[src/rtl/pe_drain_pkg.sv]
// -----------------------------------------------------------------------------
// pe_drain_pkg
// Shared constants and types for the PE result drain.
//   PE_ROWS/PE_COLS/PE_DW/PE_TAG_W : default tile geometry (2 x 16 x 16 bit, 4-bit tag)
//   tile_t                         : one captured result tile plus its round tag
//   drain_state_e                  : tile FSM states of the drain
// tile_t is sized from these constants, so the drain's geometry parameters
// are expected to stay at the package defaults.
// -----------------------------------------------------------------------------
package pe_drain_pkg;

  localparam int PE_ROWS  = 2;
  localparam int PE_COLS  = 16;
  localparam int PE_DW    = 16;
  localparam int PE_TAG_W = 4;

  typedef struct packed {
    logic [PE_ROWS-1:0][PE_COLS-1:0][PE_DW-1:0] data;
    logic [PE_TAG_W-1:0]                        tag;
  } tile_t;

  typedef enum logic [0:0] {
    ST_EMPTY  = 1'b0,
    ST_STREAM = 1'b1
  } drain_state_e;

endpackage

[src/rtl/pe_result_drain_if.sv]
// -----------------------------------------------------------------------------
// pe_result_drain_if
// Row-beat stream from the result drain toward the output buffer.
//   out_valid : beat valid (master -> slave)
//   out_ready : beat accepted (slave -> master)
//   out_data  : one PE row, column n at bits [n*DW +: DW]
//   out_row   : row index of the beat
//   out_tag   : round tag of the tile being streamed
//   out_last  : final row of the tile
// Modports: master (drain side), slave (output-buffer side).
// -----------------------------------------------------------------------------
interface pe_result_drain_if
  import pe_drain_pkg::*;
#(
  parameter int ROWS  = PE_ROWS,
  parameter int COLS  = PE_COLS,
  parameter int DW    = PE_DW,
  parameter int TAG_W = PE_TAG_W
);

  localparam int ROW_W = $clog2(ROWS);

  logic                 out_valid;
  logic                 out_ready;
  logic [COLS*DW-1:0]   out_data;
  logic [ROW_W-1:0]     out_row;
  logic [TAG_W-1:0]     out_tag;
  logic                 out_last;

  modport master (
    output out_valid,
    output out_data,
    output out_row,
    output out_tag,
    output out_last,
    input  out_ready
  );

  modport slave (
    input  out_valid,
    input  out_data,
    input  out_row,
    input  out_tag,
    input  out_last,
    output out_ready
  );

endinterface

[src/rtl/pe_drain_fifo.sv]
// -----------------------------------------------------------------------------
// pe_drain_fifo
// DEPTH-entry tile FIFO (DEPTH a power of two, >= 2).
//   clk, rst : clock, synchronous active-high reset (pointers and level only)
//   push     : write wr_tile at the tail (caller guarantees room)
//   pop      : free the head entry (caller guarantees non-empty)
//   wr_tile  : tile to write
//   head     : tile at the head pointer
//   level    : number of stored tiles
//   full     : level == DEPTH
// Push and pop in the same cycle leave level unchanged, which also holds when
// the FIFO is full: the head slot is read before the tail overwrites it.
// -----------------------------------------------------------------------------
module pe_drain_fifo
  import pe_drain_pkg::*;
#(
  parameter int DEPTH = 4,
  parameter int LVL_W = $clog2(DEPTH + 1)
) (
  input  logic             clk,
  input  logic             rst,
  input  logic             push,
  input  logic             pop,
  input  tile_t            wr_tile,
  output tile_t            head,
  output logic [LVL_W-1:0] level,
  output logic             full
);

  localparam int PTR_W = $clog2(DEPTH);

  tile_t            mem_q [DEPTH];
  logic [PTR_W-1:0] wr_ptr_q, wr_ptr_d;
  logic [PTR_W-1:0] rd_ptr_q, rd_ptr_d;
  logic [LVL_W-1:0] level_q, level_d;

  // Pointers wrap naturally because DEPTH is a power of two.
  always_comb begin
    wr_ptr_d = wr_ptr_q;
    rd_ptr_d = rd_ptr_q;
    level_d  = level_q;
    if (push) wr_ptr_d = wr_ptr_q + 1'b1;
    if (pop)  rd_ptr_d = rd_ptr_q + 1'b1;
    case ({push, pop})
      2'b10:   level_d = level_q + 1'b1;
      2'b01:   level_d = level_q - 1'b1;
      default: level_d = level_q;
    endcase
  end

  always_ff @(posedge clk) begin
    if (rst) begin
      wr_ptr_q <= '0;
      rd_ptr_q <= '0;
      level_q  <= '0;
    end else begin
      wr_ptr_q <= wr_ptr_d;
      rd_ptr_q <= rd_ptr_d;
      level_q  <= level_d;
    end
  end

  // Tile storage carries no reset; validity is tracked by level alone.
  always_ff @(posedge clk) begin
    if (push) mem_q[wr_ptr_q] <= wr_tile;
  end

  assign head  = mem_q[rd_ptr_q];
  assign level = level_q;
  assign full  = (level_q == LVL_W'(DEPTH));

endmodule

[src/rtl/pe_result_drain.sv]
// -----------------------------------------------------------------------------
// pe_result_drain
// Captures each result tile of the 2x16 PE array (with its round tag) into a
// tile FIFO and streams it out one 256-bit row per beat.
//   clk, rst      : clock, synchronous active-high reset
//   pe_array_out  : result tile from the PE array
//   rounder_valid : single-cycle pulse, tile valid
//   round_number  : tag of the tile
//   ob            : row-beat stream (master modport of pe_result_drain_if)
//   level         : tiles stored, including the one being streamed
//   stall         : level >= DEPTH-1, lets the sequencer hold the array
//   overflow      : sticky, a tile was dropped for lack of room
//   drop_cnt      : saturating count of dropped tiles (only with macro below)
// Optional feature macro: PE_DRAIN_DROP_CNT_EN adds the drop_cnt output.
// Result data is passed through untouched.
// -----------------------------------------------------------------------------
module pe_result_drain
  import pe_drain_pkg::*;
#(
  parameter  int ROWS  = PE_ROWS,
  parameter  int COLS  = PE_COLS,
  parameter  int DW    = PE_DW,
  parameter  int TAG_W = PE_TAG_W,
  parameter  int DEPTH = 4,
  localparam int ROW_W = $clog2(ROWS),
  localparam int LVL_W = $clog2(DEPTH + 1)
) (
  input  logic                               clk,
  input  logic                               rst,
  input  logic [ROWS-1:0][COLS-1:0][DW-1:0]  pe_array_out,
  input  logic                               rounder_valid,
  input  logic [TAG_W-1:0]                   round_number,
  pe_result_drain_if.master                  ob,
  output logic [LVL_W-1:0]                   level,
  output logic                               stall,
  output logic                               overflow
`ifdef PE_DRAIN_DROP_CNT_EN
  ,
  output logic [15:0]                        drop_cnt
`endif
);

  tile_t            wr_tile;
  tile_t            head;
  logic             full;

  drain_state_e     state_q, state_d;
  logic [ROW_W-1:0] beat_q, beat_d;
  logic             overflow_q, overflow_d;

  logic             valid;
  logic             last_beat;
  logic             xfer;
  logic             pop;
  logic             room;
  logic             push;
  logic             drop;

  assign wr_tile.data = pe_array_out;
  assign wr_tile.tag  = round_number;

  pe_drain_fifo #(
    .DEPTH (DEPTH),
    .LVL_W (LVL_W)
  ) u_fifo (
    .clk     (clk),
    .rst     (rst),
    .push    (push),
    .pop     (pop),
    .wr_tile (wr_tile),
    .head    (head),
    .level   (level),
    .full    (full)
  );

  // A full FIFO still accepts a tile when the head's final beat leaves in
  // the same cycle.
  always_comb begin
    valid     = (state_q == ST_STREAM);
    last_beat = (beat_q == ROW_W'(ROWS - 1));
    xfer      = valid && ob.out_ready;
    pop       = xfer && last_beat;
    room      = !full || pop;
    push      = rounder_valid && room;
    drop      = rounder_valid && !room;
  end

  // Tile FSM and row serializer.
  always_comb begin
    state_d    = state_q;
    beat_d     = beat_q;
    overflow_d = overflow_q | drop;
    if (xfer) beat_d = last_beat ? '0 : beat_q + 1'b1;
    case (state_q)
      ST_EMPTY:  if (push) state_d = ST_STREAM;
      ST_STREAM: if (pop && (level == LVL_W'(1)) && !push) state_d = ST_EMPTY;
      default:   state_d = ST_EMPTY;
    endcase
  end

  always_ff @(posedge clk) begin
    if (rst) begin
      state_q    <= ST_EMPTY;
      beat_q     <= '0;
      overflow_q <= 1'b0;
    end else begin
      state_q    <= state_d;
      beat_q     <= beat_d;
      overflow_q <= overflow_d;
    end
  end

  // Beat outputs are gated to zero while idle so no stale tile is visible.
  always_comb begin
    ob.out_valid = valid;
    ob.out_data  = '0;
    ob.out_row   = '0;
    ob.out_tag   = '0;
    ob.out_last  = 1'b0;
    if (valid) begin
      ob.out_data = head.data[beat_q];
      ob.out_row  = beat_q;
      ob.out_tag  = head.tag;
      ob.out_last = last_beat;
    end
  end

  assign stall    = (level >= LVL_W'(DEPTH - 1));
  assign overflow = overflow_q;

`ifdef PE_DRAIN_DROP_CNT_EN
  function automatic logic [15:0] sat_inc16(input logic [15:0] v);
    return (v == 16'hFFFF) ? v : v + 16'd1;
  endfunction

  logic [15:0] drop_cnt_q, drop_cnt_d;

  always_comb begin
    drop_cnt_d = drop_cnt_q;
    if (drop) drop_cnt_d = sat_inc16(drop_cnt_q);
  end

  always_ff @(posedge clk) begin
    if (rst) drop_cnt_q <= '0;
    else     drop_cnt_q <= drop_cnt_d;
  end

  assign drop_cnt = drop_cnt_q;
`endif

endmodule

[src/flat_wrapper.sv]
// flat-port wrapper written by rule: the top's interface ports become plain ports
module pe_result_drain_flat import pe_drain_pkg::*;
#(
  parameter  int ROWS  = PE_ROWS,
  parameter  int COLS  = PE_COLS,
  parameter  int DW    = PE_DW,
  parameter  int TAG_W = PE_TAG_W,
  parameter  int DEPTH = 4,
  localparam int ROW_W = $clog2(ROWS),
  localparam int LVL_W = $clog2(DEPTH + 1)
)
  (clk, rst, pe_array_out, rounder_valid, round_number, level, stall, overflow, ob_out_valid, ob_out_data, ob_out_row, ob_out_tag, ob_out_last, ob_out_ready);
  pe_result_drain_if #(.ROWS(ROWS), .COLS(COLS), .DW(DW), .TAG_W(TAG_W)) ob_i ();
  input  logic clk;
  input  logic rst;
  input  logic [ROWS-1:0][COLS-1:0][DW-1:0] pe_array_out;
  input  logic rounder_valid;
  input  logic [TAG_W-1:0] round_number;
  output logic [LVL_W-1:0] level;
  output logic stall;
  output logic overflow;
  output wire logic [$bits(ob_i.out_valid)-1:0] ob_out_valid;
  output wire logic [$bits(ob_i.out_data)-1:0] ob_out_data;
  output wire logic [$bits(ob_i.out_row)-1:0] ob_out_row;
  output wire logic [$bits(ob_i.out_tag)-1:0] ob_out_tag;
  output wire logic [$bits(ob_i.out_last)-1:0] ob_out_last;
  input wire logic [$bits(ob_i.out_ready)-1:0] ob_out_ready;
  assign ob_out_valid = ob_i.out_valid;
  assign ob_out_data = ob_i.out_data;
  assign ob_out_row = ob_i.out_row;
  assign ob_out_tag = ob_i.out_tag;
  assign ob_out_last = ob_i.out_last;
  assign ob_i.out_ready = ob_out_ready;
  pe_result_drain #(.ROWS(ROWS), .COLS(COLS), .DW(DW), .TAG_W(TAG_W), .DEPTH(DEPTH)) u_core (.clk(clk), .rst(rst), .pe_array_out(pe_array_out), .rounder_valid(rounder_valid), .round_number(round_number), .ob(ob_i), .level(level), .stall(stall), .overflow(overflow));
endmodule
[config.mk]
export PLATFORM = ihp-sg13g2
export DESIGN_NAME = pe_result_drain_flat
export DESIGN_NICKNAME = d
export VERILOG_FILES = /design/src/rtl/pe_drain_pkg.sv /design/src/rtl/pe_result_drain_if.sv /design/src/rtl/pe_drain_fifo.sv /design/src/rtl/pe_result_drain.sv /design/src/flat_wrapper.sv
export SDC_FILE = /design/constraint.sdc
export NUM_CORES = 1
export LEC_CHECK = 0
export BUFFER_PORTS_ARGS = -buffer_cell sg13g2_buf_2
export CAP_MARGIN = 20
export CORE_ASPECT_RATIO = 0.7
export CORE_MARGIN = 20
export CORE_UTILIZATION = 50
export DETAILED_ROUTE_END_ITERATION = 8
export GPL_TIMING_DRIVEN = 0
export HOLD_SLACK_MARGIN = 0.15
export MAX_ROUTING_LAYER = Metal4
export PLACE_DENSITY = 0.72
export RECOVER_POWER = 100
export SLEW_MARGIN = 10
export SYNTH_ARGS = -nofsm -noshare
export SYNTH_HDL_FRONTEND = slang
export SYNTH_SLANG_ARGS = --single-unit
[constraint.sdc]
create_clock -name clk -period 1.74 [get_ports clk]
set_input_delay 0.087 -clock clk [delete_from_list [all_inputs] [get_ports clk]]
set_output_delay 0.087 -clock clk [all_outputs]
set_load 0.05 [all_outputs]
==> results of run 1 <==
worst max-delay path by stage:
| stage | start | slack, ns | endpoint | depth (start not counted) |
|---|---|---|---|---|
| after global placement | register | -0.73 | ob_out_data[93] | 8 |
| final | register | -0.42 | ob_out_data[69] | 8 |
| after detailed placement | register | -0.89 | ob_out_data[93] | 9 |
| after global routing | register | -0.68 | ob_out_data[182] | 10 |
| after floorplan | u_core.ob.out_valid | 0.16 | u_core.u_fifo.mem_q[0][291] | 11 |
| after CTS | register | -0.58 | ob_out_data[237] | 9 |
cell families after synthesis:
| group | Yosys count | synth area share |
|---|---|---|
| XOR/XNOR | 4 | 0.000325 |
| flip-flops | 2076 | 0.569 |
| AO/OA/AOI/OAI | 779 | 0.0474 |
| other | 1 | 0.0000406 |
| buffers and inverters | 1298 | 0.0779 |
| multiplexers | 2581 | 0.291 |
| AND/OR/NAND/NOR | 292 | 0.0150 |
synthesized netlist by cell type, types with 5 or more instances:
| cell | instances | area share |
|---|---|---|
| buf_8 | 194 | 0.026 |
| buf_2 | 108 | 0.0055 |
| inv_1 | 259 | 0.0079 |
| dfrbpq_1 | 2076 | 0.57 |
| o21ai_1 | 515 | 0.026 |
| buf_16 | 37 | 0.0094 |
| a21oi_1 | 5 | 0.00025 |
| and2_1 | 6 | 0.00030 |
| a221oi_1 | 256 | 0.021 |
| nand2b_1 | 257 | 0.013 |
| mux4_1 | 260 | 0.055 |
| buf_1 | 672 | 0.027 |
| nor2_1 | 9 | 0.00037 |
| mux2_1 | 2321 | 0.24 |
| buf_4 | 28 | 0.0023 |
layout make-up:
type                    instances  area (um2)  share of cell area
diodes                         15        81.6            0.000336
plain buffers                1017       15400              0.0634
clock buffers                 353       16000              0.0659
clock inverters                 1        10.9           0.0000448
inverters                     259        1600             0.00659
multi-input cells            3656       63200               0.260
flip-flops and latches       2076      102000               0.418
tie cells                    2076       15100              0.0620
repair buffers               1876       30000               0.123
power by group through the flow:
| stage | Sequential (mW) | Combinational (mW) | Clock (mW) |
|---|---|---|---|
| 2_1_floorplan | 84.0 | 13.4 | 0 |
| 3_3_place_gp | 85.1 | 16.2 | 0 |
| 3_5_place_dp | 85.7 | 16.9 | 0 |
| 4_1_cts | 85.3 | 18.9 | 44.7 |
| 5_1_grt | 86.2 | 20.9 | 46.5 |
| 6_report | 85.5 | 19.5 | 44.8 |
critical path, cell delays in order (launching register included):
cell,delay (ns)
dfrbpq_2,0.23
buf_8,0.10
buf_16,0.09
buf_8,0.09
buf_8,0.10
mux4_1,0.26
inv_1,0.05
a221oi_1,0.43
buf_4,0.27
stage by stage:
stage | power (mW) | util | TNS [ns]
after detailed placement | 103 | 0.564 | -627.44
after CTS | 149 | 0.670 | -402.18
after global placement | 101 | 0.555 | -76.73
after global routing | 154 | 0.687 | -614.58
after floorplan | 97.4 | - | 0
final | 150 | 0.687 | -347.48
state kept, by name, indices dropped and copies added (netlist names), named ones only:
register,flops
u_core.beat_q,1
u_core.ob.out_valid,1
u_core.overflow,1
u_core.u_fifo.level,3
u_core.u_fifo.mem_q,2064
u_core.u_fifo.rd_ptr_q,2
u_core.u_fifo.wr_ptr_q,2
layer usage:
metal,vias up,global-route usage,share of wire
Metal1,33400,-,-
Metal2,32200,0.303,0.50
Metal3,1475,0.233,0.46
Metal4,0,0.00847,0.033
Metal5,-,-,0
cell usage in the layout (no fill, tap or decap), types with 5 or more instances in the layout:
cell type	netlist	layout
a21oi_1	5	5
mux4_1	260	260
mux2_1	2321	2321
a221oi_1	256	256
nand2b_1	257	257
o21ai_1	515	515
buf_4	28	286
buf_1	672	909
dlygate4sd3_1	0	951
and2_1	6	6
inv_2	0	103
antennanp	0	15
buf_16	37	549
tiehi	1	2076
nor2_1	9	8
buf_2	108	193
dfrbpq_1	2076	2073
inv_1	259	155
buf_8	194	358
repair_timing:
action / CTS / global route
endpoints found under the hold margin: 2076 / 0
setup endpoints to repair: 2046 / 2033
setup buffers: 54 / 162
hold buffers: 951 / 0
gates resized for setup: 809 / 649
pin swaps: 68 / 167
==> run summary, run 1 <==
status: finished, violations left
failing checks: fanout limit, setup timing
Metal3 WL: 209,000 um
PD cells: 616 nW/um2
Psw: 27.6 mW
Die Y-Extent: 540 um
share of cells above drive strength 1: 0.132
count of final hold-check violations: 0
design area: 243,000 um2
Routed WL per cell: 39.8 um
Num CTS Buffers: 341
Die W: 755 um
CTS tree: done
Worst setup EP type: output pin
Worst Hold Path Cells: 3
data required time of the worst path: 1.65 ns
max-fanout violation count: 1
pre-CTS WS: -0.889 ns
number of routed nets with antenna violations: 0
Syn Inst Count: 7,031
first-pass GRT wire length: 629,000 um
Tapcells: 0
port bufs: 270
Yosys reg bits: 2,076
Tot GR Track Use: 0.185
hold crit path type: in2reg
Sw Ratio: 0.184
fillers: 14,200
CTS root buffer: buf_16
Syn. warnings: 1
Area after DPL: 200,000 um2
clock-pin slew on the worst setup and hold paths: 0.02 ns
dpl hpwl: 336,000 um
Startpoint Class: register
DRT Pass-1 Iters: 5
fmax: 0.464 GHz
Net count, final: 11,800
Final GP Congestion: 0.628
Routed WL: 450,000 um
RSZ-0062 raised after global routing: true
min-delay src: pe_array_out[445]
sequential share of power: 0.571
worst-skew pair later-pin latency: 0.45 ns
Least-Margin Pin Slew: 0.509 ns
initial antenna violation count: 29
Reg2Reg Depth: 13
Vias: 67,100
Post-Syn Area: 179,000 um2
max-capacitance violation count: 0
final setup fails: 1,866
internal power: 122 mW
r2r setup slk: -0.37 ns
routed wl Metal4: 14,800 um
WL Metal2: 226,000 um
number of distinct library cells after synthesis: 31
Final Instance Count excl. Fillers: 11,300
DR DRC count: 0
htree depth: 6
Crit Path Category: reg2out
peak supply drop: 0.0277 V
Main synth FF type: dfrbpq_1
worst clock skew: 0.0131 ns
Starting Density: 0.506
vias per inst: 5.92
Hold Path End: u_core.u_fifo.mem_q[0][449]
Die Area: 408,000 um2
largest net degree at the start of global routing: 17
capturing point of the worst reg2reg path: u_core.u_fifo.mem_q[2][432]
Seq/Total Area, Yosys: 0.569
period utilization: 1.24
reg2reg start: u_core.ob.out_valid
pins over their slew limit: 0
1st-iter DRT viols: 3,787
placed cells: 9,820
worst hold slack: 0.283 ns
crit path DAT: 2.07 ns
std cell rows: 131
Leak: 9460 nW
Slew headroom: 0.797
vias in the first global route: 72,900
Core ar.: 354,000 um2
area grow syn2layout: 35.9%
setup ws final: -0.416 ns
fin crit period: 2.16 ns
CP max FO: 8
clock share of power: 0.299
Mapped Avg Cell Area: 25.4 um2
total gr overflow: 0
Num Clock Sinks: 2,076
Comb power frac: 0.130
deepest clock path buffer count: 4
I/O pins: 788
(Power assumes the default switching activity.)
==> run 2: changes to the inputs <==
- ABC_AREA: default -> 1
- PLACE_DENSITY: 0.72 -> 0.71
==> run 2 against run 1 <==
Effect of this change:
- the flow finishes with violations (setup timing)
- clock power increased by 2%
- count of clock-buffer cells in the layout increased by 8
- via count increased by 43%
- die area increased by 4.6%
- global-route usage increased by 3.9 points
- area after synthesis increased by 4.9%
- critical path depth increased by 6
- cell count increased by 46%
- non-clock buffer count increased by 509
- setup slack improved by 0.15 ns
- maximum frequency increased by 7.4%
- critical endpoint is now u_core.u_fifo.mem_q[2][500]
- highest routed layer unchanged
==> run summary, run 2 <==
period utilization: 1.15 (-0.0858)
fin crit period: 2.01 ns (-0.149 ns)
final setup fails: 2,203 (+18%)
peak supply drop: 0.0251 V (-9.4%)
Slew headroom: 0.841 (+0.0441)
total gr overflow: 0 (unchanged)
Area after DPL: 215,000 um2 (+7.9%)
dpl hpwl: 425,000 um (+26%)
Leak: 9320 nW (-1.5%)
htree depth: 6 (unchanged)
Synth area leaders: dfrbpq_1, o21ai_1, nand2_1, buf_8, a21oi_1
Post-synth top cells: o21ai_1, nand2_1, dfrbpq_1
Metal3 WL: 266,000 um (+27%)
total power: 152 mW (+1.4%)
most frequent cells in the layout: o21ai_1, nand2_1, tiehi, dfrbpq_1, inv_1
Syn Inst Count: 11,600 (+65%)
Num CTS Buffers: 333 (-2.3%)
Core ar.: 371,000 um2 (+4.8%)
Worst path most repeated cell: buf_8
crit path buf inv count: 9 (+3)
Worst setup EP type: register
Starting Density: 0.506 (+0.000519)
share of the synthesized area in the top cell type: 0.542 (-0.0264)
Seq/Total Area, Yosys: 0.542 (-0.0264)
Routed WL: 570,000 um (+27%)
I/O pins: 788 (unchanged)
Final Instance Count excl. Fillers: 16,500 (+46%)
routed wl Metal4: 39,200 um (+160%)
count of final hold-check violations: 0 (unchanged)
slowest CP cell: buf_1
Least-Margin Pin Slew: 0.399 ns (-0.110 ns)
initial antenna violation count: 20 (-31%)
area leader, netlist: dfrbpq_1
most common cell after layout, fill and taps aside: o21ai_1
share of cells above drive strength 1: 0.163 (+0.0308)
first-pass GRT wire length: 795,000 um (+26%)
Vias: 96,300 (+43%)
WL Metal2: 265,000 um (+17%)
final core occ: 0.703 (+0.0158)
largest net degree at the start of global routing: 9 (-8)
vias per inst: 5.83 (-1.5%)
1st-iter DRT viols: 6,966 (+84%)
status: finished, violations left
Tapcells: 0 (unchanged)
CP max FO: 8 (unchanged)
Main synth FF type: dfrbpq_1
Syn. warnings: 1 (unchanged)
Routed WL per cell: 34.6 um (-13%)
Num Clock Sinks: 2,076 (unchanged)
max-fanout violation count: 0 (-1)
PD cells: 583 nW/um2 (-5.4%)
DR DRC count: 0 (unchanged)
crit path cell chain: buf_8 -> buf_2 -> nand3_1 -> dlygate4sd2_1 -> nand3_1 -> buf_8 -> nand4_1 -> buf_4 -> buf_8 -> buf_8 -> buf_8 -> buf_1 -> nand2_1 -> o21ai_1
port bufs: 785 (+190%)
worst-skew pair later-pin latency: 0.43 ns (-0.02 ns)
clock-pin slew on the worst setup and hold paths: 0.02 ns (about the same)
design area: 261,000 um2 (+7.2%)
Die Area: 427,000 um2 (+4.6%)
number of distinct library cells after synthesis: 22 (-29%)
pre-CTS WS: -0.580 ns (+0.310 ns)
vias in the first global route: 95,900 (+32%)
failing checks: setup timing
Net count, final: 17,000 (+44%)
most common cell in the netlist: o21ai_1
data required time of the worst path: 2.03 ns (+0.38 ns)
number of routed nets with antenna violations: 0 (unchanged)
deepest clock path buffer count: 4 (unchanged)
Post-Syn Area: 188,000 um2 (+4.9%)
worst hold slack: 0.282 ns (-0.00101 ns)
Crit Path Category: reg2reg
Setup Total Neg Slack: -214.05 ns (+133.43 ns)
Mapped Avg Cell Area: 16.2 um2 (-36%)
fillers: 16,300 (+15%)
Die W: 772 um (+2.3%)
Startpoint Class: register
Top Family by Delay on Critical Path: buffers and inverters
CP peak stage delay: 0.28 ns (-0.15 ns)
Largest register FFs: 2,064 (unchanged)
worst clock skew: 0.00901 ns (-0.00407 ns)
CTS root buffer: buf_16
RSZ-0062 raised after global routing: true
area grow syn2layout: 38.9%
Die Y-Extent: 552 um (+2.2%)
std cell rows: 134 (+2.3%)
CTS tree: done
Tot GR Track Use: 0.224 (+0.0393)
DRT Pass-1 Iters: 5 (unchanged)
Yosys reg bits: 2,076 (unchanged)
hold crit path type: reg2reg
max-capacitance violation count: 0 (unchanged)
crit path DAT: 2.29 ns (+0.22 ns)
setup ws final: -0.267 ns (+0.149 ns)
pins over their slew limit: 0 (unchanged)
Final GP Congestion: 0.656 (+4.4%)
fmax: 0.498 GHz (+7.4%)
placed cells: 15,200 (+55%)
Top reg by flops: u_core.u_fifo.mem_q
==> run 2: power breakdown <==
group,switching (mW),internal [mW]
logic,11.2,9.69
clock network,15.6,30.2
registers,4.08,81.0
total,30.9,121
==> run 2: layout make-up <==
type / count / area (um2) / share of cell area
Sequential cell: 2076 / 102000 / 0.390
Multi-Input combinational cell: 7532 / 66200 / 0.254
Timing Repair Buffer: 2491 / 35500 / 0.136
Buffer: 911 / 19900 / 0.0763
Clock buffer: 361 / 16400 / 0.0629
Tie cell: 2076 / 15100 / 0.0578
Inverter: 1041 / 5710 / 0.0219
Antenna cell: 10 / 54.4 / 0.000209
Clock inverter: 1 / 10.9 / 0.0000418
==> run 2: kinds of logic after synthesis <==
group                  share of synthesized area
and+or+nand+nor                            0.169
DFF                                        0.542
other                                  0.0000387
buffers and inverters                      0.113
AOI/OAI and AO/OA                          0.175
==> run 2: routing by layer <==
layer / GRT usage / vias to the layer above / share of wire
Metal3: 0.280 / 4147 / 0.47
Metal2: 0.363 / 44900 / 0.46
Metal5: - / - / 0
Metal4: 0.0163 / 0 / 0.069
Metal1: - / 47200 / -
==> run 2: what timing repair did <==
action	in CTS	in global routing
endpoints found under the setup margin	784	2245
resized for setup	1567	530
hold endpoints to repair	2076	0
hold buffers	781	0
pin swaps	330	278
setup buffers	51	99
==> run 2: worst min-delay path, cell delays in order (launching register included) <==
cell and delay, ns:
dfrbpq_1 0.17, nand2_1 0.04, o21ai_1 0.04
==> run 2: path summary, 6_finish.rpt <==
check,from,end,slack [ns],depth (start not counted)
worst max-delay path,u_core.ob.out_valid,u_core.u_fifo.mem_q[2][500],-0.27,14
worst min-delay path,u_core.u_fifo.mem_q[0][264],u_core.u_fifo.mem_q[0][264],0.28,2
worst max register to register,u_core.ob.out_valid,u_core.u_fifo.mem_q[2][500],-0.27,14
worst min register to register,u_core.u_fifo.mem_q[0][264],u_core.u_fifo.mem_q[0][264],0.28,2
